File: src/rtl/rr_grant_scheduler.sv
// rr_grant_scheduler
//   Eight-requester round-robin scheduler that owns a shared 8-to-3 encoder
//   resource. One requester is granted at a time and may keep the grant for
//   at most MAX_HOLD consecutive cycles. When the grant is released, a new
//   winner is chosen in the same cycle, so there is no idle bubble.
//
// Ports
//   clk        : system clock, all state changes on the rising edge
//   rst_n      : synchronous active-low reset
//   en         : scheduler enable; low blocks new grants and drops the current one
//   req        : level-sensitive request vector, bit i = requester i
//   gnt        : registered one-hot grant, zero when nothing is granted
//   gnt_id     : registered binary index of the grant, holds when gnt_valid=0
//   gnt_valid  : registered flag, high while a grant is active
module rr_grant_scheduler #(
  parameter int N_REQ    = 8,
  parameter int MAX_HOLD = 4
) (
  input  logic                     clk,
  input  logic                     rst_n,
  input  logic                     en,
  input  logic [N_REQ-1:0]         req,
  output logic [N_REQ-1:0]         gnt,
  output logic [$clog2(N_REQ)-1:0] gnt_id,
  output logic                     gnt_valid
);

  localparam int IDW = $clog2(N_REQ);
  localparam int HCW = $clog2(MAX_HOLD) + 1;
  localparam logic [HCW-1:0] HOLD_LAST = HCW'(MAX_HOLD - 1);

  typedef enum logic {IDLE = 1'b0, GRANT = 1'b1} state_t;

  state_t           state;
  logic [IDW-1:0]   ptr;
  logic [HCW-1:0]   hold_cnt;

  logic [IDW-1:0]   next_after;
  logic [IDW-1:0]   search_base;
  logic [IDW-1:0]   pick_idx;
  logic             pick_found;
  logic             hold_ok;

  // The holder keeps the resource only while enabled, still requesting and
  // below its hold budget. With MAX_HOLD=1 the budget test is always false,
  // so the grant rotates every cycle.
  assign hold_ok    = en && req[gnt_id] && (hold_cnt < HOLD_LAST);
  assign next_after = gnt_id + IDW'(1);

  // From IDLE the search starts at the round-robin pointer; on a release it
  // starts just past the holder, which makes the holder the last candidate.
  assign search_base = (state == IDLE) ? ptr : next_after;

  always_comb begin
    logic [IDW-1:0] idx;
    pick_idx   = '0;
    pick_found = 1'b0;
    idx        = '0;
    for (int i = 0; i < N_REQ; i++) begin
      idx = search_base + IDW'(i);
      if (!pick_found && req[idx]) begin
        pick_found = 1'b1;
        pick_idx   = idx;
      end
    end
  end

  always_ff @(posedge clk) begin
    if (!rst_n) begin
      state     <= IDLE;
      ptr       <= '0;
      hold_cnt  <= '0;
      gnt       <= '0;
      gnt_id    <= '0;
      gnt_valid <= 1'b0;
    end else begin
      case (state)
        IDLE: begin
          if (en && pick_found) begin
            state     <= GRANT;
            hold_cnt  <= '0;
            gnt       <= N_REQ'(1) << pick_idx;
            gnt_id    <= pick_idx;
            gnt_valid <= 1'b1;
          end
        end
        GRANT: begin
          if (hold_ok) begin
            hold_cnt <= hold_cnt + HCW'(1);
          end else begin
            // Release: advance the pointer past the holder and hand over
            // immediately if anyone qualifies; en low forbids a re-grant.
            ptr <= next_after;
            if (en && pick_found) begin
              hold_cnt  <= '0;
              gnt       <= N_REQ'(1) << pick_idx;
              gnt_id    <= pick_idx;
              gnt_valid <= 1'b1;
            end else begin
              state     <= IDLE;
              hold_cnt  <= '0;
              gnt       <= '0;
              gnt_valid <= 1'b0;
            end
          end
        end
        default: state <= IDLE;
      endcase
    end
  end

endmodule

File: config.mk
export PLATFORM = ihp-sg13g2
export DESIGN_NAME = rr_grant_scheduler
export DESIGN_NICKNAME = d
export VERILOG_FILES = /design/src/rtl/rr_grant_scheduler.sv
export SDC_FILE = /design/constraint.sdc
export NUM_CORES = 1
export LEC_CHECK = 0
export BUFFER_PORTS_ARGS = -buffer_cell sg13g2_buf_2
export CORE_MARGIN = 20
export CORE_UTILIZATION = 30
export DETAILED_ROUTE_END_ITERATION = 7
export GPL_ROUTABILITY_DRIVEN = 0
export PLACE_DENSITY_LB_ADDON = 0.12
export SKIP_CTS_REPAIR_TIMING = 1
export SLEW_MARGIN = 10
export SYNTH_ARGS = -nofsm -noshare
export SYNTH_HDL_FRONTEND = slang
export SYNTH_SLANG_ARGS = --single-unit
File: constraint.sdc
create_clock -name clk -period 1.7 [get_ports clk]
set_input_delay 0.255 -clock clk [delete_from_list [all_inputs] [get_ports clk]]
set_output_delay 0.255 -clock clk [all_outputs]
set_load 0.02 [all_outputs]
==> impl_results.md, run 1 <==
* Status: finished, violations left
* Failing checks: setup timing
* Clk sink count at 18
* I/O Pins at 23
* Final Hold Viols at 0
* Row count at 28
* Initial Utilization at 31.27%
* Crit. Startpoint: ptr[0]
* Die H at approximately 150 µm
* Ys flop type: dfrbpq_1
* Core ar. at approximately 12000 µm²
* Crit Path Class: flip-flop to flip-flop
* Setup violators final at 15
* Largest family of logic cells by synthesized area: simple AND/OR/NAND/NOR gates
* Die width at between 150 and 200 µm
* Max cap viols at 0
* Routed vias/inst at roughly 5.6
* RSZ-0062 raised after global routing: true
* Cell taking the most area after synthesis: dfrbpq_1
* CTS max path bufs at 2
* Library cells used by synthesis at slightly above 40
* Worst Setup Slack, final at -215.2 ps
* Critical path fanouts, max at 7
* Nets at 402
* Clock-pin slew on the worst setup and hold paths at approximately 40 ps
* Worst vdd ir at approximately 2.7 mV
* Power Density at ~340 nW/µm²
* LEAKAGE at 435.5 nW
* Sequential share of the synthesized area at about a quarter
* Pre-CTS WS at -325.9 ps
* I/O Buffers at 22
* Final slew viol count at 0
* Grt total ovfl at 0
* DR WL/cell at approximately 23 µm
* Post-synth top area share at 24.24%
* Clock skew at about 3.8 ps
* Diode count at 0
* Via Count at 2203
* Initial antenna violation count at 0
* Syn Inst Count at approximately 240
* Worst Path Required at roughly 1800 ps
* Largest net degree at the start of global routing at 9
* Synth Register Bits at 18
* First-pass GRT wire length at roughly 14000 µm
* Total track usage at 5.568%
* YS warnings at 1
* Slew @ Worst Pin at 218.7 ps
* Max-fanout violation count at 0
* Mux cell area share after synthesis at around a fifth
* Netlist Area Pre-Place at ~3600 µm²
* Fin crit share at 112.7%
* Tap Cells at 0
* DR pass1 iterations at 4
* Share of layout cells above drive strength 1 at ~20%
* Syn avg cell area at 15.03 µm²
* Xor and xnor area share after synthesis at less than 1%
* Min-delay src: rst_n
* Drc violations at 0
* Reg2Reg Depth at 12
* Post-Route WL at between 9000 and 10000 µm
* Most common cell after layout, fill and taps aside: buf_1
* WHS Endpoint: state
* WP data arrival at a little under 2000 ps
* Relative slew slack at about 91%
* Hold Path Class: input pin to flip-flop
* DRT iter0 DRCs at roughly 110
* Clock Latency Late Sink at between 150 and 200 ps
* Simple-Gate Fraction of Synth Area at roughly 28%
* Flop2flop setup slack at -220 ps
* H-tree levels at 2
* Post-route minimum period at about 1900 ps
* Commonest cells after routing, fill and taps aside: buf_1, buf_2, nand2_1
* Antenna Nets Post-Route at 0
* WHS Path Cells at 2
* Worst R2R Start: ptr[0]
* Synth top area cells: dfrbpq_1, mux4_1, nand2_1
* Post-DP HPWL at roughly 7500 µm
* Worst reg2reg path endpoint: gnt[7]
* Final core utilization at about two fifths
* Root Driver: buf_4
* Complex-gate fraction of the synthesized area at 16.25%
* CP Capture Type: flip-flop
* CTS tree: done
* Startpoint Class: flip-flop
* Vias in the first global route at ~2.3k
* Synth-to-layout area growth at 32.87%
* Number of CTS-inserted buffers at 5
* Die area at 22540 µm²
* FMAX at around 0.52 GHz
==> cells in the mapped netlist (all sizes together) (4+ instances only) <==
library cell  number
a21o               6
a21oi             16
a221oi             9
a22oi              6
and2               7
buf               14
dfrbpq            18
inv               17
mux2              13
mux4              14
nand2             28
nand2b             5
nand3              6
nand3b             5
nor2              22
nor2b              8
nor3              10
nor4               6
o21ai             18
or2                4
==> how the worst max path moves through the flow <==
stage | endpoint | slack (ps) | depth (start not counted)
after floorplan | gnt[4] | -130 | 11
after detailed placement | gnt[3] | -330 | 11
after CTS | gnt[3] | -350 | 11
after global routing | gnt[3] | -340 | 12
after global placement | gnt[3] | -300 | 11
final | gnt[7] | -220 | 12
==> stage by stage <==
step / power, mW / hold slack [ps] / instances / cell area [µm²] / TNS [ps]
finish: 1.662 / 272.7 / 392 / 4834 / -2544
global route: 1.766 / 261.1 / 392 / 4834 / -4381
CTS: 1.636 / 264.0 / 379 / 4694 / -3328
detailed placement: 1.403 / 275.0 / 371 / 4603 / -3086
global placement: 1.406 / 274.3 / 371 / 4603 / -2932
floorplan: 1.157 / 262.0 / 259 / 3778 / -1119
==> final cells by class <==
class	count	area, µm²
fill	797	6800
multi-input combinational	192	2442
timing repair buffer	139	1187
sequential	18	890.9
tie	18	130.6
inverter	17	92.53
clock buffer	6	79.83
clock inverter	2	10.89
==> metal layers <==
layer | track usage [%] | wire (µm) | up-vias
Metal1 | - | - | 1196
Metal2 | 13.82 | 4961 | 987
Metal3 | 9.006 | 4024 | 20
Metal4 | 0 | 55 | 0
Metal5 | 0 | 0 | -
==> power by group <==
| group | internal, mW | switching, mW |
|---|---|---|
| logic | 0.394 | 0.393 |
| clock network | 0.118 | 0.107 |
| registers | 0.627 | 0.0216 |
| total | 1.14 | 0.522 |
==> flip-flops by register name (all words and copies together), names as in the netlist <==
name and flops:
state 1, gnt_id 3, gnt 8, hold_cnt 2
gnt_valid 1, ptr 3
==> worst max-delay path, stage by stage (launching register included) <==
cell and delay [ps]:
dfrbpq_2 220, buf_1 80, or2_1 110, a221oi_1 150
buf_2 150, mux4_1 140, mux2_2 170, buf_1 90
nor4_2 130, nor4_2 90, a221oi_1 200, nor2_2 130
o21ai_1 110
==> kinds of logic (layout without fill, tap and decap cells) <==
logic type                Yosys count  count (layout)
buffers and inverters              31             164
other                               1              18
and+or+nand+nor                   108             108
xor gates and xnor gates            2               2
muxes                              27              27
AOI/OAI and AO/OA                  55              55
DFF                                18              18
No activity file was read; power rests on OpenSTA's default activity.
==> run 2, diff against run 1 <==
--- a/config.mk
+++ b/config.mk
@@ -11,6 +11,7 @@
 export DETAILED_ROUTE_END_ITERATION = 7
 export GPL_ROUTABILITY_DRIVEN = 0
 export PLACE_DENSITY_LB_ADDON = 0.12
+export SETUP_SLACK_MARGIN = 0.2
 export SKIP_CTS_REPAIR_TIMING = 1
 export SLEW_MARGIN = 10
 export SYNTH_ARGS = -nofsm -noshare
==> impl_results.md, run 2 (same netlist as run 1, synthesis figures left out) <==
* FMAX at roughly 0.52 GHz
* Initial Utilization at 31.27%
* Worst R2R Start: ptr[1]
* Die H at approximately 150 µm
* Reg2Reg Depth at 12
* Vias in the first global route at roughly 2.3k
* Min-delay src: rst_n
* Worst Path Required at around 1800 ps
* Row count at 28
* Kind of cell adding the most delay to the critical path: compound AO/OA/AOI/OAI gates
* Nets at around 400
* Routed vias/inst at roughly 5.6
* WHS Path Cells at 3
* Failing checks: setup timing
* Final slew viol count at 0
* DR pass1 iterations at 4
* Clock-pin slew on the worst setup and hold paths at 40 ps
* Crit-path slowest cell: dfrbpq_2
* I/O Buffers at 22
* Fin Setup TNS at -2540 ps
* Sw Share at between 30% and 40%
* Post-route minimum period at 1909 ps
* I/O Pins at 23
* Root Driver: buf_4
* Max FFs per register at 8
* Share of layout cells above drive strength 1 at ~25%
* Clk network pwr share at a little over an eighth
* Total track usage at between 5 and 6%
* Regs by FF count: gnt (8), gnt_id (3), ptr (3)
* Relative slew slack at roughly nine tenths
* Core ar. at around 12000 µm²
* Crit Path Class: flip-flop to flip-flop
* Non-Filler Instances at 392
* Most common cell after layout, fill and taps aside: buf_1
* Die width at 150.1 µm
* Grt total ovfl at 0
* CP cell instances: buf_8 > or2_1 > a221oi_1 > buf_2 > mux4_1 > mux2_2 > nor3_2 > a221oi_1 > buf_1 > a21oi_2 > nand3b_1 > o21ai_1
* Largest net degree at the start of global routing at 9
* Worst vdd ir at about 3 mV
* Final Hold Viols at 0
* Max cap viols at 0
* Sequential power share at about two fifths
* Startpoint Class: flip-flop
* Levels on crit path at 12
* Switching power at roughly 0.52 mW
* H-tree levels at 2
* WP data arrival at 1960 ps
* Status: finished, violations left
* Drc violations at 0
* Max-fanout violation count at 0
* Max incr delay on CP at 210 ps
* Synth-to-layout area growth at 36.46%
* Internal cell power at between 1 and 1.5 mW
* DRT iter0 DRCs at approximately 110
* Initial antenna violation count at 0
* Clk sink count at 18
* Comb pwr share at a little under half
* First-pass GRT wire length at between 10000 and 15000 µm
* Number of CTS-inserted buffers at 5
* Post-DP HPWL at 7297 µm
* Fill count at 763
* Setup violators final at 15
* Clock Latency Late Sink at roughly 190 ps
* Power Density at between 300 and 400 nW/µm²
* Via Count at ~2.2k
* Final core utilization at between 40 and 50%
* Clock skew at approximately 6.8 ps
* Worst Path Buf+Inv at 3
* Slew @ Worst Pin at approximately 220 ps
* DR WL/cell at about 23 µm
* CTS tree: done
* Fin crit share at 112.3%
* CP Capture Type: flip-flop
* Antenna Nets Post-Route at 0
* Post-Route WL at ~9000 µm
* Die area at approximately 23000 µm²
* Design area at just under 5000 µm²
* LEAKAGE at between 400 and 500 nW
* CTS max path bufs at 2
* Area after DPL at about 4600 µm²
* Commonest cells after routing, fill and taps aside: buf_1, buf_2, nand2_1
* Cell mode on critical path: a221oi_1
* Diode count at 0
* Worst Setup Slack, final at -209.2 ps
* Post-route total power at about 1.7 mW
* Dpl cells at roughly 360
* Top reg by flops: gnt
* Tap Cells at 0
* Hold Path Class: input pin to flip-flop
* Crit. Startpoint: ptr[1]
* RSZ-0062 raised after global routing: true
* Critical path fanouts, max at 5
-- run 2: layer usage --
layer | global-route usage (%) | wire length (µm)
Metal5 | 0 | 0
Metal4 | 0 | 160
Metal3 | 9.212 | 3869
Metal2 | 13.23 | 4830
-- run 2: worst paths after layout --
check,endpoint,slack (ps)
setup reg to reg,gnt[1],-210
hold reg to reg,gnt[0],280
setup / recovery,gnt[1],-210
hold / removal,gnt_id[1],270
-- run 2: final cells by class --
class | count | area (µm²) | share of cell area (%)
repair buffers | 139 | 1266 | 25.51
flip-flops and latches | 18 | 890.9 | 17.95
tie cells | 18 | 130.6 | 2.632
multi-input cells | 192 | 2493 | 50.22
clock inverters | 2 | 10.89 | 0.2193
clock buffers | 6 | 79.83 | 1.608
inverters | 17 | 92.53 | 1.864
-- run 2: through the flow --
step	hold slack (ps)	setup slack, ps
after floorplan	262.0	-134.4
after global placement	273.3	-200.1
after detailed placement	275.1	-207.8
after CTS	252.5	-236.9
after global routing	260.0	-369.4
final	266.1	-209.2
-- run 2: power groups by stage --
stage	clock (mW)	combinational, mW	sequential, mW
finish	0.222	0.796	0.653
floorplan	0	0.493	0.664
global route	0.252	0.868	0.656
global placement	0	0.737	0.658
detailed placement	0	0.736	0.658
CTS	0.236	0.738	0.651
-- run 2: worst reg2reg max path, stage delays in order (launching register included) --
cell and delay, ps:
dfrbpq_2 210, buf_8 80, or2_1 110, a221oi_1 150
buf_2 140, mux4_1 140, mux2_2 190, nor3_2 170
a221oi_1 130, buf_1 100, a21oi_2 80, nand3b_1 160
o21ai_1 120
